===== config.mk =====
export PLATFORM = ihp-sg13g2
export DESIGN_NAME = video_mode_sequencer
export DESIGN_NICKNAME = d
export VERILOG_FILES = /design/src/rtl/video_mode_sequencer.sv
export SDC_FILE = /design/constraint.sdc
export NUM_CORES = 1
export LEC_CHECK = 0
export BUFFER_PORTS_ARGS = -buffer_cell sg13g2_buf_2
export CORE_MARGIN = 24
export CORE_UTILIZATION = 40
export CTS_BUF_LIST = sg13g2_buf_8
export DETAILED_ROUTE_END_ITERATION = 8
export SLEW_MARGIN = 10
export SYNTH_ARGS = -nofsm -noshare
export SYNTH_HDL_FRONTEND = slang
export SYNTH_SLANG_ARGS = --single-unit
export TNS_END_PERCENT = 30

===== constraint.sdc =====
create_clock -name clk_50mhz_in -period 2.5 [get_ports clk_50mhz_in]
set_input_delay 0.5 -clock clk_50mhz_in [delete_from_list [all_inputs] [get_ports clk_50mhz_in]]
set_output_delay 0.5 -clock clk_50mhz_in [all_outputs]
set_load 0.1 [all_outputs]

===== src/rtl/video_mode_sequencer.sv =====
// Measures vsync period and lines per field, classifies the video format, and hands a
// format that has stayed stable for STABLE_COUNT fields to downstream logic via req/ack.
module video_mode_sequencer #(
   parameter int unsigned CLK_HZ         = 50000000,
   parameter int unsigned STABLE_COUNT   = 3,
   parameter int unsigned TIMEOUT_CYCLES = CLK_HZ / 20
) (
   input  logic        clk_50mhz_in,
   input  logic        rst_in,
   input  logic        vsync_in,
   input  logic        hsync_in,
   input  logic        cfg_ack_in,
   output logic        cfg_req_out,
   output logic [7:0]  cfg_format_out,
   output logic        format_valid_out,
   output logic [10:0] lines_out,
   output logic [1:0]  state_dbg_out
);

   localparam int unsigned SW       = $clog2(STABLE_COUNT + 1);
   localparam logic [SW-1:0] STABLE_SW = SW'(STABLE_COUNT);
   localparam logic [SW-1:0] ONE_SW    = SW'(1);
   localparam logic [31:0] P50_MIN  = 32'(CLK_HZ / 53);
   localparam logic [31:0] P50_MAX  = 32'(CLK_HZ / 47);
   localparam logic [31:0] P60_MIN  = 32'(CLK_HZ / 63);
   localparam logic [31:0] P60_MAX  = 32'(CLK_HZ / 57);
   localparam logic [31:0] TMO_LAST = 32'(TIMEOUT_CYCLES - 1);

   typedef enum logic [1:0] {IDLE = 2'd0, REQ = 2'd1, LOCKED = 2'd2} state_t;

   // Sync pipes: bit 0 first stage, bit 1 synchronized, bit 2 previous synchronized value.
   logic [2:0]    vs_pipe_q, vs_pipe_d, hs_pipe_q, hs_pipe_d;
   logic [31:0]   period_q, period_d, tmo_q, tmo_d;
   logic [10:0]   line_q, line_d, lines_q, lines_d;
   logic [7:0]    prev_cand_q, prev_cand_d;
   logic [SW-1:0] stable_q, stable_d;
   logic          partial_q, partial_d;
   logic          vs_pulse, hs_pulse, is50, is60;
   logic [7:0]    cand;

   state_t        state_q;
   logic          cfg_req_q, valid_q;
   logic [7:0]    fmt_q;

   always_comb begin
      vs_pipe_d = {vs_pipe_q[1:0], vsync_in};
      hs_pipe_d = {hs_pipe_q[1:0], hsync_in};
      vs_pulse  = vs_pipe_q[2] & ~vs_pipe_q[1];
      hs_pulse  = hs_pipe_q[2] & ~hs_pipe_q[1];

      is50 = (period_q >= P50_MIN) && (period_q <= P50_MAX);
      is60 = (period_q >= P60_MIN) && (period_q <= P60_MAX);
      cand = 8'h00;
      if (is50 && line_q >= 11'd300 && line_q <= 11'd330) cand = 8'h01;
      if (is50 && line_q >= 11'd600 && line_q <= 11'd650) cand = 8'h03;
      if (is60 && line_q >= 11'd250 && line_q <= 11'd275) cand = 8'h02;
      if (is60 && line_q >= 11'd510 && line_q <= 11'd540) cand = 8'h04;

      period_d    = (&period_q) ? period_q : period_q + 32'd1;
      line_d      = (hs_pulse && line_q != 11'h7FF) ? line_q + 11'd1 : line_q;
      tmo_d       = tmo_q + 32'd1;
      lines_d     = lines_q;
      prev_cand_d = prev_cand_q;
      stable_d    = stable_q;
      partial_d   = partial_q;

      if (vs_pulse) begin
         // An hsync edge landing with vsync belongs to the field that is starting.
         period_d  = 32'd1;
         line_d    = {10'd0, hs_pulse};
         tmo_d     = 32'd0;
         partial_d = 1'b0;
         if (!partial_q) begin
            lines_d = line_q;
            if (cand == prev_cand_q) begin
               if (stable_q != STABLE_SW) stable_d = stable_q + ONE_SW;
            end else begin
               stable_d    = ONE_SW;
               prev_cand_d = cand;
            end
         end
      end else if (tmo_q == TMO_LAST) begin
         tmo_d       = 32'd0;
         prev_cand_d = 8'h00;
         stable_d    = STABLE_SW;
         lines_d     = 11'd0;
         partial_d   = 1'b1;
      end
   end

   always_ff @(posedge clk_50mhz_in) begin
      if (rst_in) begin
         vs_pipe_q   <= 3'b000;
         hs_pipe_q   <= 3'b000;
         period_q    <= 32'd0;
         line_q      <= 11'd0;
         tmo_q       <= 32'd0;
         lines_q     <= 11'd0;
         prev_cand_q <= 8'h00;
         stable_q    <= '0;
         partial_q   <= 1'b1;
      end else begin
         vs_pipe_q   <= vs_pipe_d;
         hs_pipe_q   <= hs_pipe_d;
         period_q    <= period_d;
         line_q      <= line_d;
         tmo_q       <= tmo_d;
         lines_q     <= lines_d;
         prev_cand_q <= prev_cand_d;
         stable_q    <= stable_d;
         partial_q   <= partial_d;
      end
   end

   // Handshake: cfg_req_out rises together with a new cfg_format_out; both hold until
   // cfg_ack_in is sampled high, and cfg_req_out drops on the following edge.
   always_ff @(posedge clk_50mhz_in) begin
      if (rst_in) begin
         state_q   <= IDLE;
         cfg_req_q <= 1'b0;
         fmt_q     <= 8'h00;
         valid_q   <= 1'b0;
      end else begin
         case (state_q)
            IDLE, LOCKED: begin
               if (stable_q == STABLE_SW && prev_cand_q != fmt_q) begin
                  state_q   <= REQ;
                  fmt_q     <= prev_cand_q;
                  cfg_req_q <= 1'b1;
                  valid_q   <= 1'b0;
               end
            end
            REQ: begin
               if (cfg_ack_in) begin
                  cfg_req_q <= 1'b0;
                  if (fmt_q != 8'h00) begin
                     state_q <= LOCKED;
                     valid_q <= 1'b1;
                  end else begin
                     state_q <= IDLE;
                     valid_q <= 1'b0;
                  end
               end
            end
            default: state_q <= IDLE;
         endcase
      end
   end

   assign cfg_req_out      = cfg_req_q;
   assign cfg_format_out   = fmt_q;
   assign format_valid_out = valid_q;
   assign lines_out        = lines_q;
   assign state_dbg_out    = state_q;

endmodule


Yosys cells after proc, flatten, opt, wreduce, memory -nomap -nowiden

Cells that the tools add are included.

Eq/ne operators: 14
Reduce and logical (&&, ||, !) cells: 27
Mux-type cells: 33
Add/subtract/negate cells: 4
Bitwise logic cells: 4
Order comparisons: 12

Operator list:

| kind                    | number |
|---|---|
| $add A32 B1 Y32 const B | 2 |
| $ge A32 B20 Y1 const B  | 2 |
| $mux W8                 | 7 |
| $mux W11                | 3 |
| $eq A32 B22 Y1 const B  | 1 |
| $le A32 B20 Y1 const B  | 1 |
| $le A32 B21 Y1 const B  | 1 |
| $reduce_and A32 Y1      | 1 |
| $ge A11 B9 Y1 const B   | 2 |
| $le A11 B10 Y1 const B  | 2 |
| $le A11 B9 Y1 const B   | 2 |
| $mux W2                 | 8 |
| $logic_and A1 B1 Y1     | 12 |
| $mux W1                 | 12 |
| $ne A2 B2 Y1 const B    | 6 |
| $add A11 B1 Y11 const B | 1 |
| $ge A11 B10 Y1 const B  | 1 |
| $ge A11 B8 Y1 const B   | 1 |
| $ne A11 B11 Y1 const B  | 1 |
| $reduce_and A3 Y1       | 3 |
| $eq A8 B8 Y1            | 1 |
| $ne A8 B8 Y1            | 1 |
| $reduce_bool A8 Y1      | 1 |
| $reduce_and A2 Y1       | 3 |
| other kinds (12)        | 19 |

Word-level logic and storage cells: 109
Output and inout port bits: 23
Input bits: 5
Register bits: 115

Longest topological paths before layout

Gate-level depths: netlist of the first run.

Depth in word-level cells: 12
Mapped depth: 12

Worst setup path after synthesis of the first run

Ideal clock, no wire load.

Kind: flip-flop to flip-flop
Start point: register tmo_q[0]
End point: register tmo_q[30]
Setup time: 120 ps
Clock period less this slack: 1,796 ps
Buffers on the path: 2
Required time: 2,380 ps
Stages on the path, launching flop included: 12
Arrival time: 1,676 ps
Slack: 704 ps
Cells stage by stage: dfrbpq_1 -> and4_1 -> buf_8 -> nand4_1 -> nor3_2 -> and2_1 -> buf_4 -> nand4_1 -> nor3_2 -> nand4_1 -> xor2_1 -> nor2_2

Longest elaborated chain between the ends: 2

RTL lines:

| element                                                                 | line | RTL |
|---|---|---|
| start: declaration                                                      | 33   | `logic [31:0] period_q, period_d, tmo_q, tmo_d;` |
| start signal: assignment                                                | 107  | `tmo_q <= tmo_d;` |
| parallel branches: the longest is 2 deep, another holds $add A32 B1 Y32 | --   |  |

Parallel ways; which one is timed is not known.
A chain may end at the register's enable or synchronous reset.

Worst setup path after layout of the first run

Start point: register period_q[10]
End point: register stable_q[1]

Longest elaborated chain between the ends: 12

RTL lines:

| element                                          | line | RTL |
|---|---|---|
| start: declaration                               | 33   |  |
| start signal: assignment                         | 105  | `period_q <= period_d;` |
| $ge A32 B20 Y1 or $le A32 B21 Y1 (tied branches) | 51   | `is50 = (period_q >= P50_MIN) && (period_q <= P50_MAX);` |
| $logic_and A1 B1 Y1                              | 51   |  |
| $logic_and A1 B1 Y1 (2 in a row)                 | 54   | `if (is50 && line_q >= 11'd300 && line_q <= 11'd330) cand = 8'h01;` |
| $mux W1                                          | 54   |  |
| $mux W8                                          | 55   | `if (is50 && line_q >= 11'd600 && line_q <= 11'd650) cand = 8'h03;` |
| $mux W8                                          | 56   | `if (is60 && line_q >= 11'd250 && line_q <= 11'd275) cand = 8'h02;` |
| $mux W8 (*)                                      | 57   | `if (is60 && line_q >= 11'd510 && line_q <= 11'd540) cand = 8'h04;` |
| $eq A8 B8 Y1 (*)                                 | 75   | `if (cand == prev_cand_q) begin` |
| $mux W2                                          | 75   |  |
| $mux W2                                          | 73   | `if (!partial_q) begin` |
| $mux W2                                          | 67   | `if (vs_pulse) begin` |
| end signal: assignment                           | 110  | `stable_q <= stable_d;` |
| end: declaration                                 | 36   | `logic [SW-1:0] stable_q, stable_d;` |

Every way passes the cells marked *; elsewhere a longest branch is shown, timed or not. The select of a mux whose other input is x is not followed.

==> qor.yml, run 1 <==
syn_inst: 607
slowest_delay_ns: 0.25
fin_crit_sh: 0.7990
reg2reg_slack_ns: 0.50
use_metal4: 0.0002087
grt_use_metal3: 0.07617
hp-class: "reg2reg"
antenna_found_initial: 0
cts_buffer_depth: 2
status: "finished, violations left"
yosysSeqAreaShare: 0.5149
maxCapViolCount: 0
filler_cell_count: 1482
vias: 4030
ys.flop_type: "dfrbpq_1"
nets: 736
path_max_fanout: 8
gp_congestion: 0.4842
tightestPinTransition_ns: 0.3596
placement_rows: 41
grt_max_degree: 17
taps: 0
die-area_um2: 42450
fin_ws_ns: 0.5024
io_buffers: 22
rsz0062_at_grt: "false"
setup_viol: 0
drive_gt1_frac: 0.06114
core_um2: 24470
timing.fmax_mhz: 500.6
wl_per_cell_um: 20.19
numCtsBuffers: 17
hold_viol_final: 0
cp_cell_sequence: "buf_1 -> nor4_1 -> nand3_1 -> a21o_1 -> a221oi_1 -> nor2b_1 -> xnor2_1 -> and3_1 -> a21oi_1 -> a221oi_1"
antennaDiodeCount: 0
p_leak_uw: 0.8669
period_needed_ns: 1.998
cts_resized: 0
holdBufCountCts: 0
cts.sinks: 105
syn-mean-instance-area_um2: 16.46
worst-r2r-cell-count: 10
fanout_violations: 1
ys_warn_count: 1
p_per_area_nw_per_um2: 293.4
worstSetupPathType: "reg2reg"
grt_pass1_vias: 4165
synth-simple-area-share: 0.2684
syn_to_final_growth_pct: 11.79
drt-vias-per-instance: 5.476
metal2_usage: 0.1270
routed_wl_um: 14860
synthMuxAreaShare: 0.007265
synth-compound-area-share: 0.04717
synth-xor-area-share: 0.1075
crit_family: "simple AND/OR/NAND/NOR gates"
finClkSkew_ns: 0.004611
die_y_um: 206.0
yosys.area.top_type: "dfrbpq_1"
ant_nets: 0
synth_top_area_frac: 0.5149
overflow: 0
cp_common_cell: "a221oi_1"
first_pass_iters: 4
synth.area.top_cells: "dfrbpq_1 (51%), nor2_1 (7.6%), xnor2_1 (5.4%), xor2_1 (5.4%), nand3_1 (3.5%)"
cp.depth: 10
clockRootBuffer: "buf_8"
clkSlewWorstSetupHoldPaths_ns: 0.03
final.setup.tns_ns: 0
final_cell_mix: "nor2_1 (105), dfrbpq_1 (105), tiehi (105), nand3_1 (39), nand2_1 (39)"
yosysUniqueCellTypes: 35
cts_setup_buffers: 0
end_kind: "register"
grt-busiest-layer: "Metal2"
pin_count: 28
crit_buf_inv: 1
ir_drop_v: 0.003060
violations: "max-fanout violations"
relSlewSlack: 0.8566
slowest_stage: "nor4_1"
synth_comb_area_leader: "simple AND/OR/NAND/NOR gates"
cp.required_ns: 2.58
grt_pass1_wl_um: 25030
start_kind: "register"
htreeDepth: 4
grt_usage: 0.04946
cts_tree: "built"
drc: 0
ys_seq_elements: 105
die_w_um: 206.0
initial_core_util: 0.4082
drt_iter0_drc: 159
crit_arrival_ns: 2.08
post-dp-hpwl_um: 11370
holdPathStages: 1
clk_latency_ns: 0.23
drv_slew: 0
syn-cell-area_um2: 9990
dpl_worst_slack_ns: 0.5239
[sequential cells by signal, summed over array words and instances (netlist names)]
name	count
line_q	11
cfg_req_out	1
vs_pipe_q	3
format_valid_out	1
lines_out	11
period_q	32
state_dbg_out	2
prev_cand_q	3
hs_pipe_q	3
stable_q	2
cfg_format_out	3
partial_q	1
tmo_q	32
[layout make-up]
cell class	instances	area (µm²)	area share
sequential	105	5144	0.4606
multi-input combinational	430	4300	0.3851
tie	110	798.3	0.07149
clock buffer	17	401.0	0.03591
timing repair buffer	45	366.5	0.03282
inverter	22	119.8	0.01072
clock inverter	7	38.10	0.003412
[cell usage after synthesis (4+ instances only)]
cell type,n
nand3_1,39
buf_4,6
nand4_1,17
nor2_1,105
a22oi_1,13
nand2_1,39
mux2_1,4
nand2b_1,6
dfrbpq_1,105
buf_1,39
nor2b_1,21
xor2_1,37
and3_1,6
or2_1,6
o21ai_1,10
and2_1,17
inv_1,22
xnor2_1,37
nor4_1,16
nor3_1,16
a21oi_1,19
[logic make-up (layout without fill, tap and decap cells)]
| logic type | Yosys count | after routing |
|---|---|---|
| DFF | 105 | 105 |
| AOI/OAI and AO/OA | 47 | 47 |
| buffers and inverters | 70 | 91 |
| and+or+nand+nor | 305 | 305 |
| muxes | 4 | 4 |
| other | 2 | 110 |
| xor gates and xnor gates | 74 | 74 |
[where the power goes]
group | switching [µW] | total (µW) | internal, µW
clock | 405 | 910 | 504
combinational | 58.9 | 74.8 | 15.8
sequential | 8.01 | 2290 | 2280
[routing by layer]
| layer | wire length (µm) | part of all wire |
|---|---|---|
| Metal2 | 8285 | 0.56 |
| Metal3 | 6247 | 0.42 |
| Metal4 | 324 | 0.022 |
| Metal5 | 0 | 0 |
[through the flow]
stage	hold WS (ns)	cells	total power, µW	util	cell area (µm²)
after floorplan	0.2464	715	2377	-	10770
after global placement	0.2509	712	2387	0.4384	10730
after detailed placement	0.2561	712	2388	0.4384	10730
after CTS	0.2652	736	3305	0.4563	11170
after global routing	0.2680	736	3380	0.4563	11170
final	0.2625	736	3277	0.4563	11170
[path summary, 6_finish.rpt]
path / from / endpoint
worst max-delay path: period_q[10] / stable_q[1]
worst max register to register: period_q[10] / stable_q[1]
worst min-delay path: vs_pipe_q[0] / vs_pipe_q[1]
worst min register to register: vs_pipe_q[0] / vs_pipe_q[1]
No activity file was read; power rests on OpenSTA's default activity.
==> run 2, diff against run 1 <==
--- a/config.mk
+++ b/config.mk
@@ -5,6 +5,7 @@
 export SDC_FILE = /design/constraint.sdc
 export NUM_CORES = 1
 export LEC_CHECK = 0
+export ABC_AREA = 1
 export BUFFER_PORTS_ARGS = -buffer_cell sg13g2_buf_2
 export CORE_MARGIN = 24
 export CORE_UTILIZATION = 40
==> constraint.sdc (replaced) <==
create_clock -name clk_50mhz_in -period 1.72 [get_ports clk_50mhz_in]
set_input_delay 0.344 -clock clk_50mhz_in [delete_from_list [all_inputs] [get_ports clk_50mhz_in]]
set_output_delay 0.344 -clock clk_50mhz_in [all_outputs]
set_load 0.1 [all_outputs]
==> run 2 against run 1 <==
- the run ends with max-fanout violations, negative setup slack unresolved
- worst hold slack got worse by 0.0091 ns
- count of clock-buffer cells in the layout unchanged
- global-route usage grew 0.77 points
- via count up 27%
- clock skew increased by 0.00073 ns
- power is 46% higher
- clock power up 46%
- first-iteration DRC count grew 61%
- largest cell class unchanged
- highest routed layer unchanged
==> qor.yml, run 2 <==
final_cell_mix: "inv_1 (113), tiehi (105), dfrbpq_1 (100), buf_1 (95), nand2_1 (82)"
holdBufCountCts: 0  # unchanged
pin_count: 28  # unchanged
die_y_um: 208.1  # +0.98%
placement_rows: 41  # unchanged
nets: 964  # +31%
htreeDepth: 4  # unchanged
clockRootBuffer: "buf_8"
final_cell_area_um2: 12630  # +13%
status: "finished, violations left"
initial_core_util: 0.4137  # +0.005498
crit_arrival_ns: 1.89  # -0.19 ns
fin_crit_sh: 1.040  # +0.2409
post-dp-hpwl_um: 13410  # +18%
yosys.area.top_type: "dfrbpq_1"
rsz0062_at_grt: "true"
routed_wl_um: 17760  # +20%
grt_usage: 0.05713  # +0.007665
vias: 5126  # +27%
worstSetupPathType: "reg2reg"
drive_gt1_frac: 0.1266  # +0.06541
ys_warn_count: 1  # unchanged
p_per_area_nw_per_um2: 378.7  # +29%
setup_viol: 29  # +29
drt-vias-per-instance: 5.317  # -2.9%
syn_to_final_growth_pct: 23.25
path_max_fanout: 6  # -2
grt_pass1_wl_um: 29520  # +18%
syn-mean-instance-area_um2: 14.25  # -13%
start_kind: "register"
hold_viol_final: 0  # unchanged
ys.flop_type: "dfrbpq_1"
numCtsBuffers: 17  # unchanged
io_buffers: 22  # unchanged
reg_top3: "period_q x32, tmo_q x32"
tightestPinTransition_ns: 0.2679  # -0.09178 ns
cp.required_ns: 1.83  # -0.75 ns
syn-cell-area_um2: 10250  # +2.6%
clk_latency_ns: 0.24  # about the same
fanout_violations: 1  # unchanged
clkSlewWorstSetupHoldPaths_ns: 0.03  # about the same
yosysMostFrequentCell: "inv_1"
yosysUniqueCellTypes: 32  # -8.6%
place_area_um2: 11680  # +8.8%
p_leak_uw: 0.7907  # -8.8%
timing.fmax_mhz: 559.1  # +12%
final_common_cell: "inv_1"
synth.area.top_cells: "dfrbpq_1 (50%), nand2_1 (6.3%), nor2_1 (6.2%), inv_1 (6.0%), a21oi_1 (5.1%)"
cts_tree: "built"
taps: 0  # unchanged
yosysSeqAreaShare: 0.5020  # -0.01294
antennaDiodeCount: 0  # unchanged
drt_iter0_drc: 256  # +61%
cts_buffer_depth: 2  # unchanged
end_kind: "register"
drc: 0  # unchanged
grt_pass1_vias: 5132  # +23%
synth_top_area_frac: 0.5020  # -0.01294
violations: "max-fanout violations, negative setup slack"
wl_per_cell_um: 18.42  # -8.7%
finClkSkew_ns: 0.005345  # +0.0007347 ns
die_w_um: 208.1  # +0.98%
gp_congestion: 0.4574  # -5.5%
antenna_found_initial: 0  # unchanged
post-route-util: 0.5099  # +0.05355
drv_slew: 0  # unchanged
syn_inst: 719  # +18%
core_um2: 24770  # +1.2%
die-area_um2: 43290  # +2.0%
ys_seq_elements: 105  # unchanged
cts.sinks: 105  # unchanged
overflow: 0  # unchanged
maxCapViolCount: 0  # unchanged
synthTopCellsByCount: "inv_1 (113), dfrbpq_1 (105), nand2_1 (89)"
first_pass_iters: 4  # unchanged
period_needed_ns: 1.789  # -0.2089 ns
hp-class: "reg2reg"
ant_nets: 0  # unchanged
relSlewSlack: 0.8932  # +0.03660
ir_drop_v: 0.01108  # +260%
grt_max_degree: 17  # unchanged
dpl_worst_slack_ns: -0.04672  # -0.5707 ns
fin_ws_ns: -0.06868  # -0.5711 ns
run 2: cell types whose count changed in the layout (fill, tap and decap cells not counted), sizes merged, moves of 30 or more:
cell / delta
nand2: +53
buf: +91
a21oi: +39
xor2: -35
inv: +93
xnor2: -30
nor3: +51
run 2: power by group:
group | total (µW) | switching, µW | internal, µW
combinational | 126 | 99.4 | 26.0
sequential | 3330 | 6.73 | 3320
clock | 1330 | 596 | 733
run 2: repair_timing:
action | CTS | global route
endpoints found under the setup margin | 24 | 75
setup buffers | 19 | 15
pin swaps | 1 | 10
resized for setup | 11 | 47
run 2: logic make-up (layout without fill, tap and decap cells):
group,count (synthesis),count (layout),share of synthesized area
AND/OR/NAND/NOR,361,361,0.3083
buffers and inverters,138,275,0.08021
flip-flops,105,105,0.5020
AO/OA/AOI/OAI,104,104,0.09539
XOR/XNOR,9,9,0.01275
other,2,110,0.001417
run 2: area by class of cell:
class | instances | area, µm²
timing repair buffer | 136 | 1136
tie | 110 | 798.3
multi-input combinational | 474 | 4454
clock buffer | 17 | 401.0
clock inverter | 7 | 38.10
sequential | 105 | 5153
fill | 1516 | 12140
inverter | 115 | 649.6
run 2: worst paths after layout:
path | slack (ns) | to | cells after the start | startpoint
max | -0.07 | period_q[19] | 14 | period_q[2]
min | 0.25 | hs_pipe_q[1] | 1 | hs_pipe_q[0]
max reg2reg | -0.07 | period_q[19] | 14 | period_q[2]
min reg2reg | 0.25 | hs_pipe_q[1] | 1 | hs_pipe_q[0]
run 2: per-layer routing:
layer / share of wire / routed length [µm] / GRT usage / vias to the layer above
Metal2: 0.55 / 9764 / 0.1423 / 2202
Metal3: 0.43 / 7575 / 0.09130 / 88
Metal4: 0.023 / 416 / 0.0004110 / 0
Metal1: - / - / - / 2836
Metal5: 0 / 0 / 0 / -
run 2: worst max-delay path, cell delays in order (launching register included):
cell      delay (ns)
dfrbpq_1        0.19
inv_2           0.04
nor3_2          0.13
nand3_1         0.15
nor4_2          0.14
nand2b_1        0.11
nor4_2          0.15
nand2_2         0.09
nor3_2          0.09
nand4_1         0.14
buf_4           0.14
buf_8           0.08
nand2b_1        0.05
o21ai_1         0.06
a21oi_1         0.08
run 2: through the flow:
stage	hold slack (ns)	instances	setup TNS [ns]	power, µW
2_1_floorplan	0.2464	827	0	3451
3_3_place_gp	0.2561	908	0	3478
3_5_place_dp	0.2503	908	-0.4611	3479
4_1_cts	0.2314	951	-0.08313	4819
5_1_grt	0.2217	964	-11.15	4924
6_report	0.2535	964	-1.208	4784
==> run 3, diff against run 2 <==
--- a/config.mk
+++ b/config.mk
@@ -6,11 +6,12 @@
 export NUM_CORES = 1
 export LEC_CHECK = 0
 export ABC_AREA = 1
-export BUFFER_PORTS_ARGS = -buffer_cell sg13g2_buf_2
 export CORE_MARGIN = 24
 export CORE_UTILIZATION = 40
 export CTS_BUF_LIST = sg13g2_buf_8
 export DETAILED_ROUTE_END_ITERATION = 8
+export DONT_BUFFER_PORTS = 1
+export RECOVER_POWER = 100
 export SLEW_MARGIN = 10
 export SYNTH_ARGS = -nofsm -noshare
 export SYNTH_HDL_FRONTEND = slang
==> run 3 against run 2 <==
- the flow still finishes with violations (max-fanout violations, negative setup slack)
- worst setup slack worse by 0.040 ns
- first-iteration DRC count is 3.9% higher
- cell count is 0.73% lower
- clock skew is 0.0015 ns higher
- final area is 1.2% lower
- combinational power is 6% lower
- sequential power hardly changed
- register-to-register slack worse by 0.04 ns
- worst hold slack worse by 0.094 ns
- via count is 1.5% lower
- critical endpoint is now period_q[14]
- largest power group unchanged
==> qor.yml, run 3 (synthesized netlist as in run 2, its figures left out) <==
status: "finished, violations left"
violations: "max-fanout violations, negative setup slack"
die-area_um2: 43290  # unchanged
nets: 957  # -0.73%
crit_buf_inv: 12  # +9
critPathLaunch: "period_q[0]"
clk_latency_ns: 0.24  # about the same
cp_common_cell: "buf_1"
final_common_cell: "inv_1"
slowest_stage: "dfrbpq_2"
die_y_um: 208.1  # unchanged
placedCellCount: 899  # -0.99%
rr_endpoint: "period_q[14]"
core_um2: 24770  # unchanged
r2r_start: "period_q[0]"
pin_count: 28  # unchanged
place_area_um2: 11570  # -0.92%
grt_pass1_wl_um: 28530  # -3.4%
first_pass_iters: 4  # unchanged
drt_iter0_drc: 266  # +3.9%
die_w_um: 208.1  # unchanged
combinationalPowerShare: 0.025  # about the same
power_switching_uw: 691.7  # -1.6%
seqPwrFrac: 0.698  # +0.002
gp_congestion: 0.4574  # unchanged
hold_viol_final: 0  # unchanged
final_cell_area_um2: 12470  # -1.2%
ant_nets: 0  # unchanged
relSlewSlack: 0.8135  # -0.07971
rsz0062_at_grt: "true"
drv_slew: 0  # unchanged
cp.required_ns: 1.84  # about the same
io_buffers: 0  # -100%
clockRootBuffer: "buf_8"
timing.fmax_mhz: 546.9  # -2.2%
clkPwrFrac: 0.278  # about the same
fanout_violations: 1  # unchanged
tightestPinTransition_ns: 0.4677  # +0.1999 ns
post-dp-hpwl_um: 13380  # -0.27%
reg_top3: "period_q x32, tmo_q x32"
p_leak_uw: 0.8017  # +1.4%
clkSlewWorstSetupHoldPaths_ns: 0.03  # about the same
initial_core_util: 0.4137  # unchanged
fin_ws_ns: -0.1084  # -0.03977 ns
antenna_found_initial: 0  # unchanged
wl_per_cell_um: 18.43  # about the same
internal_power_uw: 4078  # about the same
taps: 0  # unchanged
grt_usage: 0.05548  # -0.001652
period_needed_ns: 1.828  # +0.03977 ns
cts.sinks: 105  # unchanged
end_kind: "register"
cp_cell_sequence: "nand2_2 -> nor3_2 -> nand3_1 -> buf_1 -> buf_1 -> buf_1 -> buf_1 -> buf_1 -> buf_1 -> buf_1 -> buf_1 -> buf_1 -> buf_1 -> buf_1 -> buf_1 -> nor2_2 -> nand3_1 -> o21ai_1 -> nor2b_1"
grt_max_degree: 26  # +9
cts_buffer_depth: 2  # unchanged
holdBufCountCts: 0  # unchanged
path_max_fanout: 3  # -3
ir_drop_v: 0.008494  # -23%
start_kind: "register"
vias: 5050  # -1.5%
syn_to_final_growth_pct: 21.72
final_cell_mix: "inv_1 (115), buf_1 (111), tiehi (105), dfrbpq_1 (101), nand2_1 (84)"
reg2reg_slack_ns: -0.11  # -0.04 ns
total_power_uw: 4770  # -0.28%
crit_arrival_ns: 1.95  # +0.06 ns
hp-class: "in2reg"
cts_tree: "built"
grt_pass1_vias: 5054  # -1.5%
endpoint: "period_q[14]"
maxCapViolCount: 0  # unchanged
switching_share: 0.1450  # -0.001877
htreeDepth: 4  # unchanged
overflow: 0  # unchanged
antennaDiodeCount: 0  # unchanged
worstSetupPathType: "reg2reg"
finClkSkew_ns: 0.006808  # +0.001463 ns
p_per_area_nw_per_um2: 382.4  # +0.97%
fin_crit_sh: 1.063  # +0.02312
crit_family: "buffers and inverters"
hold_ws_ns: 0.1593  # -0.09411 ns
setup_viol: 29  # unchanged
cp.depth: 19  # +5
register_area_um2: 5151  # about the same
stdcell_count: 957  # -0.73%
worst-r2r-cell-count: 19  # +5
placement_rows: 41  # unchanged
numCtsBuffers: 17  # unchanged
slowest_delay_ns: 0.20  # about the same
drive_gt1_frac: 0.09822  # -0.02833
filler_cell_count: 1498  # -1.2%
routed_wl_um: 17630  # -0.70%
drc: 0  # unchanged
multi_input_area_um2: 4442  # -0.29%
drt-vias-per-instance: 5.277  # -0.76%
run 3: worst min path at each step:
| stage | slack (ns) | end | cells after the start | start |
|---|---|---|---|---|
| floorplan | 0.25 | hs_pipe_q[1] | 1 | hs_pipe_q[0] |
| global placement | 0.25 | vs_pipe_q[1] | 1 | vs_pipe_q[0] |
| detailed placement | 0.25 | vs_pipe_q[1] | 1 | vs_pipe_q[0] |
| CTS | 0.15 | vs_pipe_q[0] | 1 | rst_in |
| global route | 0.14 | vs_pipe_q[0] | 1 | rst_in |
| finish | 0.16 | hs_pipe_q[1] | 1 | rst_in |
run 3: power by group through the flow:
stage               registers (µW)  clock network [µW]  logic (µW)
finish                        3330                1320         119
global route                  3320                1460         135
CTS                           3320                1380         112
detailed placement            3360                   0         111
global placement              3360                   0         112
floorplan                     3360                   0        93.3
run 3: layout make-up:
type | count | share of cell area
flip-flops and latches | 105 | 0.4129
multi-input cells | 474 | 0.3561
repair buffers | 129 | 0.08058
tie cells | 110 | 0.06400
inverters | 115 | 0.05120
clock buffers | 17 | 0.03215
clock inverters | 7 | 0.003055
run 3: stage by stage:
| stage | utilization | worst slack [ns] | TNS [ns] |
|---|---|---|---|
| finish | 0.5036 | -0.1084 | -1.715 |
| global route | 0.5036 | -0.2747 | -10.15 |
| CTS | 0.4934 | -0.003660 | -0.004239 |
| detailed placement | 0.4670 | -0.03609 | -0.2035 |
| global placement | 0.4670 | -0.001678 | -0.001678 |
| floorplan | - | 0.06517 | 0 |
run 3: routing by layer:
layer   GRT usage  up-vias  routed length, µm
Metal5          0        -                  0
Metal4  0.0004110        0                320
Metal3    0.09234       73               7665
Metal1          -     2829                  -
Metal2     0.1335     2148               9647
run 3: timing repair:
action	4_1_cts	5_1_grt
pin swaps	0	7
resized for setup	8	44
endpoints found under the setup margin	23	85
setup buffers	25	9
run 3: worst register-to-register path, stage delays in order (launching register included):
cell and delay [ns]:
dfrbpq_2 0.20, nand2_2 0.07, nor3_2 0.12, nand3_1 0.14
buf_1 0.10, buf_1 0.06, buf_1 0.06, buf_1 0.07
buf_1 0.07, buf_1 0.06, buf_1 0.06, buf_1 0.06
buf_1 0.06, buf_1 0.06, buf_1 0.06, buf_1 0.08
nor2_2 0.09, nand3_1 0.14, o21ai_1 0.11, nor2b_1 0.04
